## src/rtl/funct_generator_nco.sv

```systemverilog
// ---------------------------------------------------------------------------
// funct_generator_nco
//
// Multi-channel numerically controlled function generator. Every channel has
// its own phase accumulator, waveform select and signed amplitude. Channels
// are served round-robin through one shared two-stage waveform/scale
// pipeline, and the tagged samples are pushed into a downstream FIFO. The
// FIFO full flag stalls the whole datapath, so no sample is lost or repeated.
//
// Optional feature (compile-time macro FGEN_PHASE_OFS_EN):
//   defined   -> adds phase_ofs_i, a per-channel phase offset latched on a
//                configuration and added to the phase before LUT addressing.
//   undefined -> no offset port or registers (offset is effectively 0).
//
// Ports:
//   clk          clock, all state on the rising edge
//   rst          asynchronous active-high reset
//   en_low_i     active-low run request
//   enh_conf_i   configuration strobe (IDLE -> CONFI)
//   ch_sel_i     channel written during CONFI (values >= NUM_CH ignored)
//   sel_i        waveform: 0 sine, 1 cosine, 2 triangle, 3 square
//   amp_i        signed amplitude, Q1.(AMP_WIDTH-1)
//   step_i       phase increment per sample of the channel
//   phase_ofs_i  per-channel phase offset (FGEN_PHASE_OFS_EN only)
//   full_i       downstream FIFO full
//   wr_en_o      FIFO write strobe
//   data_o       signed sample
//   ch_o         channel tag of data_o
//
// Handshake: a sample is transferred exactly in a cycle where wr_en_o=1;
// wr_en_o is only raised while full_i=0, and while full_i=1 every pipeline
// register, phase and the round-robin pointer hold their value.
//
// Internal state for checkers: state_q (IDLE/CONFI/GEN), phase_q[],
// sel_q[], amp_q[], step_q[].
// ---------------------------------------------------------------------------
module funct_generator_nco #(
  parameter int DATA_WIDTH  = 16,
  parameter int LUT_ADDR    = 8,
  parameter int PHASE_WIDTH = 16,
  parameter int AMP_WIDTH   = 8,
  parameter int NUM_CH      = 2,
  localparam int CH_W       = (NUM_CH > 1) ? $clog2(NUM_CH) : 1
) (
  input  logic                          clk,
  input  logic                          rst,
  input  logic                          en_low_i,
  input  logic                          enh_conf_i,
  input  logic [CH_W-1:0]               ch_sel_i,
  input  logic [1:0]                    sel_i,
  input  logic signed [AMP_WIDTH-1:0]   amp_i,
  input  logic [PHASE_WIDTH-1:0]        step_i,
`ifdef FGEN_PHASE_OFS_EN
  input  logic [PHASE_WIDTH-1:0]        phase_ofs_i,
`endif
  input  logic                          full_i,
  output logic                          wr_en_o,
  output logic signed [DATA_WIDTH-1:0]  data_o,
  output logic [CH_W-1:0]               ch_o
);

  typedef enum logic [1:0] {
    ST_IDLE  = 2'd0,
    ST_CONFI = 2'd1,
    ST_GEN   = 2'd2
  } state_e;

  localparam int LUT_SIZE = 2 ** LUT_ADDR;
  localparam int PROD_W   = DATA_WIDTH + AMP_WIDTH;

  localparam longint MAX_L = (longint'(1) <<< (DATA_WIDTH - 1)) - 1;
  // pi/2 in Q30, used by the elaboration-time sine table generator.
  localparam longint PIO2_Q30 = 64'sd1686629713;

  localparam logic signed [DATA_WIDTH-1:0] WAVE_MAX = {1'b0, {(DATA_WIDTH-1){1'b1}}};
  localparam logic signed [DATA_WIDTH-1:0] WAVE_MIN = {1'b1, {(DATA_WIDTH-1){1'b0}}};
  localparam logic [DATA_WIDTH-1:0]        SIGN_BIT = {1'b1, {(DATA_WIDTH-1){1'b0}}};
  localparam logic [LUT_ADDR-1:0]          QTR_ADDR = LUT_ADDR'(2 ** (LUT_ADDR - 2));

  localparam logic signed [PROD_W-1:0] SAT_HI = {{(AMP_WIDTH+1){1'b0}}, {(DATA_WIDTH-1){1'b1}}};
  localparam logic signed [PROD_W-1:0] SAT_LO = {{(AMP_WIDTH+1){1'b1}}, {(DATA_WIDTH-1){1'b0}}};

  // -------------------------------------------------------------------------
  // Sine table: round(MAX * sin(2*pi*k/LUT_SIZE)), evaluated at elaboration
  // with integer Q30 arithmetic (quarter-wave fold + Taylor series) so the
  // table is a plain constant ROM.
  // -------------------------------------------------------------------------
  function automatic logic signed [DATA_WIDTH-1:0] sine_entry(input int k);
    longint n, idx, x, x2, term, sum, val;
    logic   neg;
    n   = longint'(1) <<< LUT_ADDR;
    idx = longint'(k);
    neg = (idx >= n / 2);
    if (neg) idx = idx - n / 2;
    if (idx > n / 4) idx = n / 2 - idx;
    x    = (idx * PIO2_Q30 * 4 + n / 2) / n;
    x2   = (x * x) >>> 30;
    term = x;
    sum  = x;
    for (int i = 1; i < 12; i++) begin
      term = -(((term * x2) >>> 30) / longint'((2 * i) * (2 * i + 1)));
      sum  = sum + term;
    end
    val = (MAX_L * sum + (longint'(1) <<< 29)) >>> 30;
    if (val > MAX_L) val = MAX_L;
    if (val < 0)     val = 0;
    if (neg)         val = -val;
    return val[DATA_WIDTH-1:0];
  endfunction

  logic signed [DATA_WIDTH-1:0] sine_lut [LUT_SIZE];

  for (genvar k = 0; k < LUT_SIZE; k++) begin : g_lut
    localparam logic signed [DATA_WIDTH-1:0] LUT_VAL = sine_entry(k);
    assign sine_lut[k] = LUT_VAL;
  end

  // -------------------------------------------------------------------------
  // State
  // -------------------------------------------------------------------------
  state_e                        state_q, state_d;
  logic [CH_W-1:0]               ptr_q, ptr_d;
  logic [PHASE_WIDTH-1:0]        phase_q [NUM_CH];
  logic [PHASE_WIDTH-1:0]        phase_d [NUM_CH];
  logic [1:0]                    sel_q   [NUM_CH];
  logic [1:0]                    sel_d   [NUM_CH];
  logic signed [AMP_WIDTH-1:0]   amp_q   [NUM_CH];
  logic signed [AMP_WIDTH-1:0]   amp_d   [NUM_CH];
  logic [PHASE_WIDTH-1:0]        step_q  [NUM_CH];
  logic [PHASE_WIDTH-1:0]        step_d  [NUM_CH];
`ifdef FGEN_PHASE_OFS_EN
  logic [PHASE_WIDTH-1:0]        ofs_q   [NUM_CH];
  logic [PHASE_WIDTH-1:0]        ofs_d   [NUM_CH];
`endif

  logic                          s1_valid_q, s1_valid_d;
  logic signed [DATA_WIDTH-1:0]  s1_wave_q, s1_wave_d;
  logic [CH_W-1:0]               s1_ch_q, s1_ch_d;
  logic                          s2_valid_q, s2_valid_d;
  logic signed [DATA_WIDTH-1:0]  s2_data_q, s2_data_d;
  logic [CH_W-1:0]               s2_ch_q, s2_ch_d;

  logic                          in_gen;
  logic                          issue;
  logic                          cfg_wr;

  logic [PHASE_WIDTH-1:0]        cur_phase;
  logic [PHASE_WIDTH-1:0]        cur_step;
  logic [1:0]                    cur_sel;
  logic [PHASE_WIDTH-1:0]        addr_phase;
  logic signed [AMP_WIDTH-1:0]   s1_amp;

  logic [LUT_ADDR-1:0]           addr;
  logic [LUT_ADDR-1:0]           cos_addr;
  logic [LUT_ADDR-2:0]           tri_t;
  logic [DATA_WIDTH-1:0]         tri_v;
  logic signed [DATA_WIDTH-1:0]  wave;

  logic signed [PROD_W-1:0]      prod;
  logic signed [PROD_W-1:0]      prod_sh;
  logic signed [DATA_WIDTH-1:0]  scaled;

  // -------------------------------------------------------------------------
  // FSM
  // -------------------------------------------------------------------------
  always_comb begin : fsm_next
    state_d = state_q;
    case (state_q)
      ST_IDLE: begin
        // A configuration request takes priority over a run request.
        if (enh_conf_i)     state_d = ST_CONFI;
        else if (!en_low_i) state_d = ST_GEN;
      end
      ST_CONFI: state_d = ST_IDLE;
      ST_GEN:   if (en_low_i) state_d = ST_IDLE;
      default:  state_d = ST_IDLE;
    endcase
  end

  assign in_gen = (state_q == ST_GEN);
  assign issue  = in_gen && !full_i;
  assign cfg_wr = (state_q == ST_CONFI);

  // -------------------------------------------------------------------------
  // Channel selected by the round-robin pointer
  // -------------------------------------------------------------------------
  always_comb begin : chan_select
    cur_phase = '0;
    cur_step  = '0;
    cur_sel   = '0;
    addr_phase = '0;
    for (int c = 0; c < NUM_CH; c++) begin
      if (int'(ptr_q) == c) begin
        cur_phase = phase_q[c];
        cur_step  = step_q[c];
        cur_sel   = sel_q[c];
`ifdef FGEN_PHASE_OFS_EN
        addr_phase = phase_q[c] + ofs_q[c];
`else
        addr_phase = phase_q[c];
`endif
      end
    end
  end

  // -------------------------------------------------------------------------
  // Configuration, phase accumulators and pointer
  // -------------------------------------------------------------------------
  always_comb begin : chan_next
    sel_d   = sel_q;
    amp_d   = amp_q;
    step_d  = step_q;
    phase_d = phase_q;
    ptr_d   = ptr_q;
`ifdef FGEN_PHASE_OFS_EN
    ofs_d   = ofs_q;
`endif
    for (int c = 0; c < NUM_CH; c++) begin
      if (cfg_wr && int'(ch_sel_i) == c) begin
        sel_d[c]  = sel_i;
        amp_d[c]  = amp_i;
        step_d[c] = step_i;
`ifdef FGEN_PHASE_OFS_EN
        ofs_d[c]  = phase_ofs_i;
`endif
      end
      if (!in_gen) begin
        phase_d[c] = '0;
      end else if (issue && int'(ptr_q) == c) begin
        phase_d[c] = cur_phase + cur_step;
      end
    end
    if (!in_gen) begin
      ptr_d = '0;
    end else if (issue) begin
      ptr_d = (int'(ptr_q) == NUM_CH - 1) ? '0 : ptr_q + 1'b1;
    end
  end

  // -------------------------------------------------------------------------
  // Waveform generation (address taken from the pre-increment phase)
  // -------------------------------------------------------------------------
  always_comb begin : wave_gen
    addr     = LUT_ADDR'(addr_phase >> (PHASE_WIDTH - LUT_ADDR));
    cos_addr = addr + QTR_ADDR;
    // Triangle folds the second half of the period back down.
    tri_t    = addr[LUT_ADDR-1] ? ~addr[LUT_ADDR-2:0] : addr[LUT_ADDR-2:0];
    tri_v    = (DATA_WIDTH'(tri_t) << (DATA_WIDTH - LUT_ADDR + 1)) - SIGN_BIT;
    case (cur_sel)
      2'd0:    wave = sine_lut[addr];
      2'd1:    wave = sine_lut[cos_addr];
      2'd2:    wave = tri_v;
      default: wave = addr[LUT_ADDR-1] ? WAVE_MIN : WAVE_MAX;
    endcase
  end

  // -------------------------------------------------------------------------
  // Scale with the amplitude of the channel held in S1, floor and saturate
  // -------------------------------------------------------------------------
  always_comb begin : scale
    s1_amp = '0;
    for (int c = 0; c < NUM_CH; c++) begin
      if (int'(s1_ch_q) == c) s1_amp = amp_q[c];
    end
    prod    = PROD_W'(s1_wave_q) * PROD_W'(s1_amp);
    prod_sh = prod >>> (AMP_WIDTH - 1);
    if (prod_sh > SAT_HI)      scaled = WAVE_MAX;
    else if (prod_sh < SAT_LO) scaled = WAVE_MIN;
    else                       scaled = prod_sh[DATA_WIDTH-1:0];
  end

  // -------------------------------------------------------------------------
  // Pipeline: cleared outside GEN, frozen while the FIFO is full
  // -------------------------------------------------------------------------
  always_comb begin : pipe_next
    s1_valid_d = s1_valid_q;
    s1_wave_d  = s1_wave_q;
    s1_ch_d    = s1_ch_q;
    s2_valid_d = s2_valid_q;
    s2_data_d  = s2_data_q;
    s2_ch_d    = s2_ch_q;
    if (!in_gen) begin
      s1_valid_d = 1'b0;
      s2_valid_d = 1'b0;
    end else if (issue) begin
      s1_valid_d = 1'b1;
      s1_wave_d  = wave;
      s1_ch_d    = ptr_q;
      s2_valid_d = s1_valid_q;
      s2_data_d  = scaled;
      s2_ch_d    = s1_ch_q;
    end
  end

  always_ff @(posedge clk or posedge rst) begin
    if (rst) begin
      state_q    <= ST_IDLE;
      ptr_q      <= '0;
      s1_valid_q <= 1'b0;
      s1_wave_q  <= '0;
      s1_ch_q    <= '0;
      s2_valid_q <= 1'b0;
      s2_data_q  <= '0;
      s2_ch_q    <= '0;
      for (int c = 0; c < NUM_CH; c++) begin
        phase_q[c] <= '0;
        sel_q[c]   <= '0;
        amp_q[c]   <= '0;
        step_q[c]  <= '0;
`ifdef FGEN_PHASE_OFS_EN
        ofs_q[c]   <= '0;
`endif
      end
    end else begin
      state_q    <= state_d;
      ptr_q      <= ptr_d;
      s1_valid_q <= s1_valid_d;
      s1_wave_q  <= s1_wave_d;
      s1_ch_q    <= s1_ch_d;
      s2_valid_q <= s2_valid_d;
      s2_data_q  <= s2_data_d;
      s2_ch_q    <= s2_ch_d;
      phase_q    <= phase_d;
      sel_q      <= sel_d;
      amp_q      <= amp_d;
      step_q     <= step_d;
`ifdef FGEN_PHASE_OFS_EN
      ofs_q      <= ofs_d;
`endif
    end
  end

  // Gating with the state drops the strobe in the first IDLE cycle even
  // though S2 still holds the last in-flight sample at that point.
  assign wr_en_o = s2_valid_q && !full_i && in_gen;
  assign data_o  = s2_data_q;
  assign ch_o    = s2_ch_q;

endmodule

```

## config.mk

```make
export PLATFORM = asap7
export DESIGN_NAME = funct_generator_nco
export DESIGN_NICKNAME = d
export VERILOG_FILES = /design/src/rtl/funct_generator_nco.sv
export SDC_FILE = /design/constraint.sdc
export NUM_CORES = 1
export LEC_CHECK = 0
export ABC_AREA = 1
export BUFFER_PORTS_ARGS = -buffer_cell BUFx3_ASAP7_75t_R
export CAP_MARGIN = 20
export CORE_MARGIN = 1
export CORE_UTILIZATION = 30
export CORNER = WC
export CTS_BUF_LIST = BUFx8_ASAP7_75t_R BUFx16f_ASAP7_75t_R
export DETAILED_ROUTE_END_ITERATION = 7
export GPL_ROUTABILITY_DRIVEN = 0
export PLACE_DENSITY = 0.47
export SETUP_SLACK_MARGIN = 15.0
export SLEW_MARGIN = 20
export SYNTH_ARGS = -nofsm -noshare
export SYNTH_HDL_FRONTEND = slang
export SYNTH_SLANG_ARGS = --single-unit
```

## constraint.sdc

```tcl
# times in ps, capacitances in fF
create_clock -name clk -period 1490 [get_ports clk]
set_input_delay 298 -clock clk [delete_from_list [all_inputs] [get_ports clk]]
set_output_delay 298 -clock clk [all_outputs]
set_load 0.5 [all_outputs]
```

* Word-level counts from Yosys, hierarchy flattened
Memories as Yosys holds them, arrays and structs flattened.
Index checks and enable logic that the tools add are counted.
** Operators by class
- Add/subtract/negate cells :: 4
- Multiply operators :: 1
- Div/mod/pow operators :: 0
- Order comparisons :: 4
- Equal/unequal tests :: 9
- Shift operators :: 0
- Multiplexer cells :: 28
- Bitwise gates (word level) :: 5
- Reductions and logical operators :: 12
** Operators with widths (count)
- 16-bit 2-to-1 mux :: 13
- 16-bit case mux with 3 select lines :: 1
- 16-bit by 8-bit multiplier with 24-bit output :: 1
- 9-bit >= comparator (second input constant) :: 2
- 8-bit inverter with 9-bit output :: 2
- 17-bit by 16-bit greater-than comparator with 1-bit output (second input constant) :: 1
- 17-bit by 16-bit < comparator with 1-bit output (second input constant) :: 1
- 16-bit adder :: 1
- 16-bit subtractor (second input constant) :: 1
- 8-bit by 7-bit adder with 8-bit output (second input constant) :: 1
- 2-bit 2-to-1 mux :: 4
- 8-bit 2-to-1 mux :: 1
- 1-bit logical AND :: 7
- 1-bit 2-to-1 mux :: 7
- 7-bit 2-to-1 mux :: 1
- 7-bit inverter :: 1
- 2-bit by 1-bit inequality test with 1-bit output (second input constant) :: 3
- 2-bit by 1-bit equality test with 1-bit output (second input constant) :: 2
- 2-bit equality test (second input constant) :: 2
- 2-bit zero test :: 2
- 2-bit case mux with 2 select lines :: 1
- 2-bit AND reduction :: 2
- 3-bit inequality test (second input constant) :: 1
- 2-bit inequality test (second input constant) :: 1
- other kinds (3) :: 4
** Word-level totals
- Register bits after elaboration :: 123
- Bits in latches :: 0
- Bits in writable memories :: 0
- Bits in read-only memories :: 8192
- Input bits :: 32
- Word-level logic and storage cells :: 81
- Memories kept :: 2
** Memories
- (no name shown) :: depth 256, width 16, read ports 1, clocked after memory_dff 0, write ports 0, line 251 : 2'd1: wave = sine_lut[cos_addr];
- (no name shown) :: depth 256, width 16, read ports 1, clocked after memory_dff 0, write ports 0, line 250 : 2'd0: wave = sine_lut[addr];

* Logic depth before layout (Yosys ltp)
Gate-level depths: netlist of run 1.
- Depth in word-level cells :: 7
- Depth in mapped cells :: 30

* Worst setup path after synthesis of run 1
Ideal clock, no wire load.
- Path type :: register to register
- Start point :: reg ptr_q
- End point :: reg phase_q[31] (netlist bit)
- Setup time :: 34.7 ps
- Arrival :: 1152.7 ps
- Data required time :: 1455.3 ps
- Path slack :: 302.6 ps
- Stages on the path, launching flop included :: 31
- Clock period less this slack :: 1187.4 ps
- Path through :: DFFASRHQNx1 > BUFx2 > BUFx2 > BUFx2 > BUFx2 > BUFx2 > BUFx2 > NOR2x1 > AO21x1 > FAx1 > INVx1 > FAx1 > FAx1 > OA21x2 > OA21x2 > AND2x2 > OA21x2 > NAND2x1 > AOI21x1 > AND2x2 > OAI21x1 > INVx1 > FAx1 > INVx1 > AND2x2 > INVx1 > AO22x1 > OAI21x1 > AO21x1 > NOR2x1 > AO21x1
** Between the ends
- Longest elaborated chain between the ends :: 4
** RTL lines
- start, declared :: line 122 : logic [CH_W-1:0] ptr_q, ptr_d;
- start signal, assigned :: line 316 : ptr_q <= ptr_d;
- 16-bit 2-to-1 mux :: line 193 : if (int'(ptr_q) == c) begin
- 16-bit adder :: line 230 : phase_d[c] = cur_phase + cur_step;
- 16-bit 2-to-1 mux :: line 229 : end else if (issue && int'(ptr_q) == c) begin
- 16-bit 2-to-1 mux :: line 227 : if (!in_gen) begin
- end signal, assigned :: line 323 : phase_q <= phase_d;
- end, declared :: line 123 : logic [PHASE_WIDTH-1:0] phase_q [NUM_CH];
Several ways; a longest one is shown, not always the timed one. The select of a mux whose other input is x is not followed.
A chain may end at the register's enable or synchronous reset.

* Worst setup path in the final report of run 1
- Start point :: reg s1_ch_q
- End point :: reg s2_data_q[3] (netlist: data_o[3])
** Between the ends
- Longest elaborated chain between the ends :: 5
** RTL lines
- start, declared :: line 138 : logic [CH_W-1:0] s1_ch_q, s1_ch_d;
- start signal, assigned :: line 319 : s1_ch_q <= s1_ch_d;
- 8-bit 2-to-1 mux * :: line 263 : if (int'(s1_ch_q) == c) s1_amp = amp_q[c];
- 16-bit by 8-bit multiplier with 24-bit output * :: line 265 : prod = PROD_W'(s1_wave_q) * PROD_W'(s1_amp);
- 17-bit by 16-bit < comparator with 1-bit output :: line 268 : else if (prod_sh < SAT_LO) scaled = WAVE_MIN;
- 16-bit 2-to-1 mux :: line 268
- 16-bit 2-to-1 mux * :: line 267 : if (prod_sh > SAT_HI) scaled = WAVE_MAX;
- end signal, assigned :: line 321 : s2_data_q <= s2_data_d;
- end, declared :: line 140 : logic signed [DATA_WIDTH-1:0] s2_data_q, s2_data_d;
Mark *: on every way between the ends. The rest lies on a longest branch, timed or not.

==> results of run 1 <==
## per-stage QoR
step	hold slack (ps)	cells	worst slack, ps
after floorplan	80.6	2049	303
after global placement	83.8	2273	118
after detailed placement	84.0	2275	101
after CTS	84.7	2307	94.4
after global routing	87.9	2311	30.8
final	83.7	2311	103
## kinds of logic after synthesis
kind of cell,Yosys count,share of synthesized area (%)
buffers and inverters,415,9.90
other,1,0.0200
AND/OR/NAND/NOR,668,27.6
XOR/XNOR,62,4.56
AO/OA/AOI/OAI,558,27.3
flip-flops,123,21.4
adder cells (fa/ha/maj),100,9.29
## per-layer routing
layer,vias up,routed length (microns),GRT usage [%]
M1,6176,-,-
M2,9601,2290,20.1
M5,0,115,1.50
M3,1040,2960,17.7
M4,102,476,1.89
M6,0,0,0
M7,-,0,0
## registers in the layout (all words and copies together) (netlist names), 2 cells and up
| signal | cells |
|---|---|
| phase_q | 32 |
| step_q | 32 |
| amp_q | 16 |
| data_o | 16 |
| s1_wave_q | 16 |
| sel_q | 4 |
| state_q | 2 |
## area by class of cell
type                       count  share of cell area, %
clock buffer                  18                   2.30
clock inverter                14                  0.832
sequential                   123                   19.6
tie                          123                   2.26
inverter                     313                   5.84
tap                          248                   3.04
timing repair buffer          84                   3.23
multi-input combinational   1388                   62.9
## final timing paths
| kind | end | slack, ps | depth (start not counted) | start |
|---|---|---|---|---|
| worst max-delay path | data_o[3] | 103 | 23 | s1_ch_q |
| worst min-delay path | phase_q[1] | 84 | 1 | phase_q[1] |
| worst max register to register | data_o[3] | 103 | 23 | s1_ch_q |
| worst min register to register | phase_q[1] | 84 | 1 | phase_q[1] |
| max in group asynchronous | s1_wave_q[9] | 1022 | 5 | rst |
| min in group asynchronous | amp_q[12] | 199 | 2 | rst |
## synthesized netlist by cell type, drive strengths merged (59+ instances only)
master	instances	area, sq um
OAI21	68	7.93
AO21	238	20.8
OA21	59	6.02
NOR2	237	20.8
BUF	102	7.79
AND2	175	15.3
NAND2	120	11.1
AOI21	75	8.75
FA	98	20.0
INV	313	13.8
AND3	67	5.98
DFFASRHQN	123	46.6
## worst max-delay path, cell delays in order (launching register included)
cell and delay [ps]:
DFFASRHQNx1 189, INVx3 64, AOI21x1 109, AND2x2 66, FAx1 65, INVx1 30, FAx1 62, INVx1 28
FAx1 57, INVx1 30, FAx1 101, AND2x2 52, NOR2x1 31, INVx1 28, OR3x1 51, OAI21x1 36
AOI21x1 30, OAI21x1 31, NAND3x1 26, NAND2x2 74, AOI21x1 66, BUFx4f 58, BUFx6f 37, AOI21x1 18
## placed cells by master, fill, tap and decap left out, types with 4 or more instances in the layout
master       instances
INVx2               10
AOI21x1             75
BUFx16f             17
OR3x1               43
AOI22x1             18
OA21x2              59
AO32x1              26
OR4x1                4
TIEHIx1            123
OAI21x1             68
OA22x2               9
BUFx2               23
AND4x1               4
BUFx3               51
AO221x1             28
NAND2x2             10
AO22x1              12
NAND2x1            110
NAND3x1              7
AND2x2             175
OR2x2                7
INVx1              302
XNOR2x2             11
XOR2x2              51
AO21x1             237
FAx1                98
BUFx5                4
DFFASRHQNx1        123
NOR2x1             235
OAI22x1              4
OA211x2             16
AND3x1              66
==> metrics.md, run 1 <==
| Metric | Value |
|---|---|
| Unique masters post-synth | `between 40 and 50` |
| Average size of a mapped cell | `around 0.11 sq um` |
| DR pass1 iterations | `4` |
| Detail Placement HPWL | `~4.5 mm` |
| Register area share after synthesis | `roughly a fifth` |
| Input/output buffers | `49` |
| WL final | `5.84 mm` |
| Endpoint class of the critical path | `flip-flop` |
| DRT iter0 DRCs | `between 300 and 400` |
| Fin crit share | `93.1%` |
| Max Clk Rate | `~720 MHz` |
| Core area | `approximately 700 sq um` |
| Fillers | `around 3600` |
| Syn Std Cell Area | `roughly 220 sq um` |
| GRT Util Overall | `around 8.5%` |
| CTS clk-pin slew, worst paths | `roughly 20 ps` |
| Routed vias | `~17000` |
| Status | `finished clean` |
| Worst skew pair latency | `~120 ps` |
| Post-route ant nets | `0` |
| Worst hold path type | `reg -> reg` |
| Final hold vios | `0` |
| # DRC | `0` |
| Sum Neg Setup Slack | `0 ps` |
| Vias in the first global route | `approximately 16000` |
| MaxCap Viol Count | `0` |
| Max-slew headroom | `between 20% and 30%` |
| Multi-input gate area in the final layout | `between 100 and 150 sq um` |
| GRT Residual Overflow | `0` |
| CTS Buffer Depth | `2` |
| Die width | `slightly below 30 microns` |
| Vias per cell | `about 7.3` |
| Reg area | `between 40 and 50 sq um` |
| Dominant synthesized flop cell | `DFFASRHQNx1` |
| Post-synth ARST share | `100%` |
| Mean routed wirelength per cell | `around 2.5 microns` |
| CP Launch Type | `flip-flop` |
| Crit path kind | `reg -> reg` |
| Syn-to-layout area delta | `9.17%` |
| Synthesized flop and latch total | `123` |
| Fin area | `about 240 sq um` |
| Postcts setup bufs | `0` |
| Worst-margin pin slew | `roughly 240 ps` |
| Worst-path fanout max | `17` |
| Initial Util | `just over 30%` |
| Share of cells above drive strength 1 | `~23%` |
| Area after DPL | `between 200 and 250 sq um` |
| First-pass GRT wire length | `between 8 and 9 mm` |
| Final min period | `1387 ps` |
| PostCTS Resize Cnt | `0` |
| Worst Clk Skew | `16.3 ps` |
| Largest net degree at the start of global routing | `65` |
| Syn. warnings | `1` |
| CP required | `between 1500 and 2000 ps` |
| H-tree depth | `4` |
| Clock sinks | `123` |
| CTS tree | `built` |
| Crit path DAT | `1463 ps` |
| Num CTS Buffers | `17` |
| Inserted Diodes | `0` |
| Post-Route Utilization | `~33%` |
| Cell row count | `between 90 and 100` |
| Unrepaired setup endpoints after global routing | `false` |
| Hold Buf Count CTS | `0` |
| I/O pins | `50` |
| Slew Viols, Final | `0` |
| Final net count | `2180` |
| Final setup violation count | `0` |
| Clock root cell | `BUFx8` |
| Die ar. | `between 800 and 900 sq um` |
| Die height | `29.0 microns` |
| Syn Inst Count | `roughly 1900` |
Power of run 1 is not shown: default switching activity piles up to over one toggle a cycle in this logic, so the estimate is an artifact.
==> run 2: changes to the inputs <==
--- a/config.mk
+++ b/config.mk
@@ -5,7 +5,6 @@
 export SDC_FILE = /design/constraint.sdc
 export NUM_CORES = 1
 export LEC_CHECK = 0
-export ABC_AREA = 1
 export BUFFER_PORTS_ARGS = -buffer_cell BUFx3_ASAP7_75t_R
 export CAP_MARGIN = 20
 export CORE_MARGIN = 1
==> run 2 against run 1 <==
- via count is 5.9% higher
- synthesized cell count grew 2.6%
- die area increased by 6.3%
- cell area grew 4.7%
- register-to-register slack improved by 6 ps
- synthesized area is 6.7% higher
- non-clock buffer count rose by 12
- largest cell class unchanged
- cell count decreased by 0.56%
- first-iteration DRC count increased by 24%
- clock skew fell by 2.1 ps
==> metrics.md, run 2 <==
| Metric | Value |
|---|---|
| Status | `finished clean` |
| CTS tree | `built` |
| Routed vias | `roughly 18000` |
| Post-Route Utilization | `32.6%` |
| Worst skew pair latency | `between 100 and 150 ps` |
| Largest net degree at the start of global routing | `slightly below 80` |
| Worst hold path type | `reg -> reg` |
| Syn Std Cell Area | `between 200 and 250 sq um` |
| Worst-case reg-to-reg path depth | `22` |
| Die width | `between 20 and 30 microns` |
| WL final | `about 6.0 mm` |
| Count leader, synth | `AO21x1` |
| FF-to-FF Start | `s1_ch_q` |
| Sum Neg Setup Slack | `0 ps` |
| Vias per cell | `just under 8` |
| Cell row count | `roughly 100` |
| DR pass1 iterations | `5` |
| DRT iter0 DRCs | `between 400 and 500` |
| MaxCap Viol Count | `0` |
| Share of cells above drive strength 1 | `between 30% and 40%` |
| Synth top area cells | `DFFASRHQNx1 (20%), FAx1 (8.6%), AO21x1 (8.0%), OA21x2 (6.3%), BUFx2 (5.5%)` |
| Syn Inst Count | `between 1500 and 2000` |
| Core area | `approximately 770 sq um` |
| GRT Residual Overflow | `0` |
| Crit path to | `data_o[6]` |
| CP Cell Sequence | `INVx1, AO21x1, BUFx2, NOR2x1, FAx1, INVx1, FAx1, INVx1, FAx1, INVx1, FAx1, MAJx2, MAJx2, MAJx2, OA31x2, OA31x2, OAI21x1, AOI211x1, BUFx3, BUFx3, MAJx2, AOI21x1` |
| M3 Use GR | `roughly 17%` |
| Family with the most delay on the worst path | `adder cells` |
| Top Usage Layer GRT | `M2` |
| Top flop regs | `phase_q x32, step_q x32` |
| CP max-delay cell | `AO21x1` |
| Die height | `~30 microns` |
| Initial Util | `just over 30%` |
| Fin crit share | `around 93%` |
| GR M4 Demand/Resource | `under 10%` |
| Syn. warnings | `1` |
| Vias in the first global route | `around 16000` |
| Final min period | `around 1400 ps` |
| Worst-margin pin slew | `approximately 230 ps` |
| Crit path DAT | `~1500 ps` |
| Reg2reg setup slack | `109 ps` |
| Yosys top cell by area | `DFFASRHQNx1` |
| Critical path depth | `22` |
| Clock sinks | `between 100 and 150` |
| I/O pins | `50` |
| H-tree depth | `4` |
| Crit Reg-Reg Endpoint | `data_o[6]` |
| Postcts setup bufs | `0` |
| Final net count | `~2200` |
| M2 Track Usage GR | `a little under a fifth` |
| Clock root cell | `BUFx8` |
| Most frequent cells in the layout | `AO21x1 (205), INVx1 (198), OA21x2 (144)` |
| Average size of a mapped cell | `0.118 sq um` |
| Worst-path fanout max | `13` |
| Worst Clk Skew | `~14 ps` |
| Inserted Diodes | `0` |
| # DRC | `0` |
| GRT Util Overall | `~8.0%` |
| CP required | `~1600 ps` |
| Max-slew headroom | `around 29%` |
| Commonest cells post-synth | `AO21x1 (213), INVx1 (204), BUFx2 (175)` |
| Input/output buffers | `between 40 and 50` |
| Crit path from | `s1_ch_q` |
| CP Launch Type | `flip-flop` |
| Dominant synthesized flop cell | `DFFASRHQNx1` |
| Area after DPL | `between 200 and 250 sq um` |
| CTS clk-pin slew, worst paths | `approximately 22 ps` |
| Num CTS Buffers | `17` |
| Synthesized flop and latch total | `123` |
| Syn-to-layout area delta | `7.12%` |
| Hold WS | `between 70 and 80 ps` |
| Register area share after synthesis | `between 20% and 30%` |
| Post-route ant nets | `0` |
| Final setup violation count | `0` |
| Unique masters post-synth | `44` |
| Die ar. | `between 800 and 900 sq um` |
| Endpoint class of the critical path | `flip-flop` |
| First-pass GRT wire length | `a little over 9 mm` |
| Mean routed wirelength per cell | `between 2 and 3 microns` |
| Detail Placement HPWL | `4.29 mm` |
| Crit path kind | `reg -> reg` |
| Max incr delay on CP | `133 ps` |
| Max Clk Rate | `roughly 720 MHz` |
| Slew Viols, Final | `0` |
| CTS Buffer Depth | `2` |
| Unrepaired setup endpoints after global routing | `false` |
| Fin area | `around 250 sq um` |
| Final hold vios | `0` |
| Crit path buffers/inverters | `7` |
| Commonest non-fill, non-tap cell in the layout | `AO21x1` |
| Post-synth ARST share | `100%` |
| Top-area cell type share of the netlist area | `between 20% and 30%` |
==> run 2: repair_timing <==
| action | CTS | global route |
|---|---|---|
| endpoints found under the setup margin | 0 | 15 |
| resized for setup | 0 | 1 |
| hold buffers | 0 | 0 |
==> run 2: cells by family (layout without fill, tap and decap cells) <==
kind of cell	after synthesis	count (layout)	synth area share, %
other	1	123	0.0188
buffers and inverters	389	332	9.86
AND/OR/NAND/NOR	580	580	22.1
AO/OA/AOI/OAI	639	639	29.9
XOR/XNOR	95	95	6.57
flip-flops	123	123	20.0
adder cells (fa/ha/maj)	150	150	11.5
==> run 2: layout make-up <==
class                   instances  area (sq um)
clock buffers                  17          5.31
clock inverters                15          3.00
fillers                      3675           516
inverters                     204          9.08
multi-input cells            1464           163
flip-flops and latches        123          46.6
well taps                     256          7.46
tie cells                     123          5.38
repair buffers                 96          9.23
==> run 2: worst min-delay path by stage <==
stage                            from     endpoint  slack, ps  cells after the start
after global routing      phase_q[25]  phase_q[25]         82                      1
after global placement    phase_q[26]  phase_q[26]         80                      1
after floorplan           phase_q[25]  phase_q[25]         77                      1
after detailed placement  phase_q[25]  phase_q[25]         82                      1
final                     phase_q[25]  phase_q[25]         80                      1
after CTS                 phase_q[25]  phase_q[25]         81                      1
==> run 2: layer usage <==
layer	vias up	wire (microns)
M1	6459	-
M2	10500	2420
M3	861	3170
M4	78	380
M5	0	73
M6	0	0
M7	-	0
==> run 2: stage by stage <==
stage                     cells  setup slack [ps]
after detailed placement   2258              70.7
after CTS                  2290              65.1
after floorplan            2099               216
final                      2298               109
after global routing       2298              45.6
after global placement     2251              64.7
Power of run 2 is left out for the same reason.
==> run 3: changes to the inputs <==
--- a/config.mk
+++ b/config.mk
@@ -7,7 +7,6 @@
 export LEC_CHECK = 0
 export BUFFER_PORTS_ARGS = -buffer_cell BUFx3_ASAP7_75t_R
 export CAP_MARGIN = 20
-export CORE_MARGIN = 1
 export CORE_UTILIZATION = 30
 export CORNER = WC
 export CTS_BUF_LIST = BUFx8_ASAP7_75t_R BUFx16f_ASAP7_75t_R
==> constraint.sdc (replaced) <==
# times in ps, capacitances in fF
create_clock -name clk -period 1630 [get_ports clk]
set_input_delay 326 -clock clk [delete_from_list [all_inputs] [get_ports clk]]
set_output_delay 326 -clock clk [all_outputs]
set_load 0.5 [all_outputs]
==> run 3 against run 2 <==
- global-route usage decreased by 0.083 points
- hold slack got worse by 0.31 ps
- core utilization decreased by 0.23 points
- non-clock buffer count decreased by 10
- largest cell class unchanged
- routed wire length decreased by 1.2%
- critical path depth unchanged
- maximum frequency decreased by 3.4%
- register-to-register slack improved by 91 ps
==> metrics.md, run 3 (same netlist as run 2, synthesis figures left out) <==
| Metric | Value |
|---|---|
| CTS clk-pin slew, worst paths | `~19 ps` |
| Crit path kind | `reg -> reg` |
| CP max-delay cell | `AO21x1` |
| Crit path from | `s1_ch_q` |
| Worst hold path type | `reg -> reg` |
| Inserted Diodes | `0` |
| Crit path buffers/inverters | `6` |
| WL final | `~6.0 mm` |
| Multi-input gate area in the final layout | `between 150 and 200 sq um` |
| Worst-margin pin slew | `~240 ps` |
| Detail Route M4 WL | `just over 400 microns` |
| Mean routed wirelength per cell | `between 2 and 3 microns` |
| Syn-to-layout area delta | `6.37%` |
| Crit path DAT | `1504 ps` |
| Worst skew pair latency | `roughly 120 ps` |
| Worst Clk Skew | `between 10 and 15 ps` |
| Final setup violation count | `0` |
| Crit Reg-Reg Endpoint | `data_o[7]` |
| Clock sinks | `about 120` |
| Hold Buf Count CTS | `0` |
| Vias per cell | `between 7 and 8` |
| FF-to-FF Start | `s1_ch_q` |
| Hold Path Depth | `1` |
| GRT Residual Overflow | `0` |
| CP required | `1705 ps` |
| DRT iter0 DRCs | `375` |
| CP Cell Sequence | `INVx1, AO21x1, BUFx2, NOR2x1, FAx1, INVx1, FAx1, INVx1, FAx1, INVx1, FAx1, OR2x2, MAJx2, OA21x2, OA21x2, MAJx2, MAJx2, INVx1, AO31x2, XNOR2x2, MAJx2, AOI21x1` |
| # DRC | `0` |
| Detail Placement HPWL | `between 4 and 5 mm` |
| Postcts setup bufs | `0` |
| Slew Viols, Final | `0` |
| Vias in the first global route | `16000` |
| Hold WS | `between 70 and 80 ps` |
| PostCTS Resize Cnt | `0` |
| Most common cell on crit path | `INVx1` |
| Routed vias | `17800` |
| Worst-path fanout max | `15` |
| Crit path to | `data_o[7]` |
| Max incr delay on CP | `between 100 and 150 ps` |
| Largest net degree at the start of global routing | `72` |
| Final net count | `2149` |
| Die width | `about 30 microns` |
| M2 wire length | `between 2 and 2.5 mm` |
| DR pass1 iterations | `4` |
| Num CTS Buffers | `17` |
| CTS tree | `built` |
| Reg area | `46.6 sq um` |
| Status | `finished clean` |
| MaxCap Viol Count | `0` |
| Family with the most delay on the worst path | `adder cells` |
| Reg2reg setup slack | `between 200 and 250 ps` |
| I/O pins | `50` |
| Sum Neg Setup Slack | `0 ps` |
| Share of cells above drive strength 1 | `34.2%` |
| Die ar. | `between 800 and 900 sq um` |
| Cell row count | `approximately 100` |
| CTS Buffer Depth | `2` |
| Die height | `around 30 microns` |
| Most frequent cells in the layout | `AO21x1 (206), INVx1 (198), OA21x2 (144)` |
| Max-slew headroom | `a little over a quarter` |
| Critical path depth | `22` |
| Post-route ant nets | `0` |
| Worst-case reg-to-reg path depth | `22` |
| Endpoint class of the critical path | `flip-flop` |
| Final min period | `1430 ps` |
| Fillers | `roughly 3700` |
| Unrepaired setup endpoints after global routing | `false` |
| Core area | `about 770 sq um` |
| Final hold vios | `0` |
| First-pass GRT wire length | `about 9 mm` |
| Post-Route Utilization | `between 30% and 40%` |
| Clock root cell | `BUFx8` |
| Routed wl M3 | `approximately 3.1 mm` |
| GRT Util Overall | `under 10%` |
| Input/output buffers | `between 40 and 50` |
| Top flop regs | `phase_q x32, step_q x32` |
| Max Clk Rate | `~700 MHz` |
| CP Launch Type | `flip-flop` |
| Fin crit share | `87.7%` |
| H-tree depth | `4` |
| Commonest non-fill, non-tap cell in the layout | `AO21x1` |
| Initial Util | `between 30 and 40%` |
-- run 3: layout make-up --
class                   instances  area share, %
multi-input cells            1464           65.9
flip-flops and latches        123           18.8
inverters                     204           3.67
repair buffers                 86           3.31
well taps                     256           3.01
clock buffers                  19           2.28
tie cells                     123           2.17
clock inverters                13          0.795
-- run 3: per-stage QoR --
step | area, sq um | setup WS (ps) | instances
after floorplan | 238 | 356 | 2099
after global placement | 239 | 199 | 2248
after detailed placement | 239 | 205 | 2250
after CTS | 247 | 201 | 2282
after global routing | 248 | 139 | 2288
final | 248 | 200 | 2288
-- run 3: worst min path at each step --
| stage | startpoint | endpoint | slack, ps |
|---|---|---|---|
| 5_1_grt | phase_q[25] | phase_q[25] | 84 |
| 4_1_cts | phase_q[25] | phase_q[25] | 81 |
| 3_3_place_gp | phase_q[25] | phase_q[25] | 80 |
| 2_1_floorplan | phase_q[25] | phase_q[25] | 77 |
| 3_5_place_dp | phase_q[25] | phase_q[25] | 81 |
| 6_report | phase_q[25] | phase_q[25] | 80 |
-- run 3: layer usage --
metal	track usage, %	vias to the layer above	part of all wire (%)
M2	18.9	10400	40
M5	1.05	2	1.1
M1	-	6438	-
M4	1.51	70	6.8
M3	16.9	884	52
M6	0	0	0
M7	0	-	0
Power of run 3 is left out for the same reason.
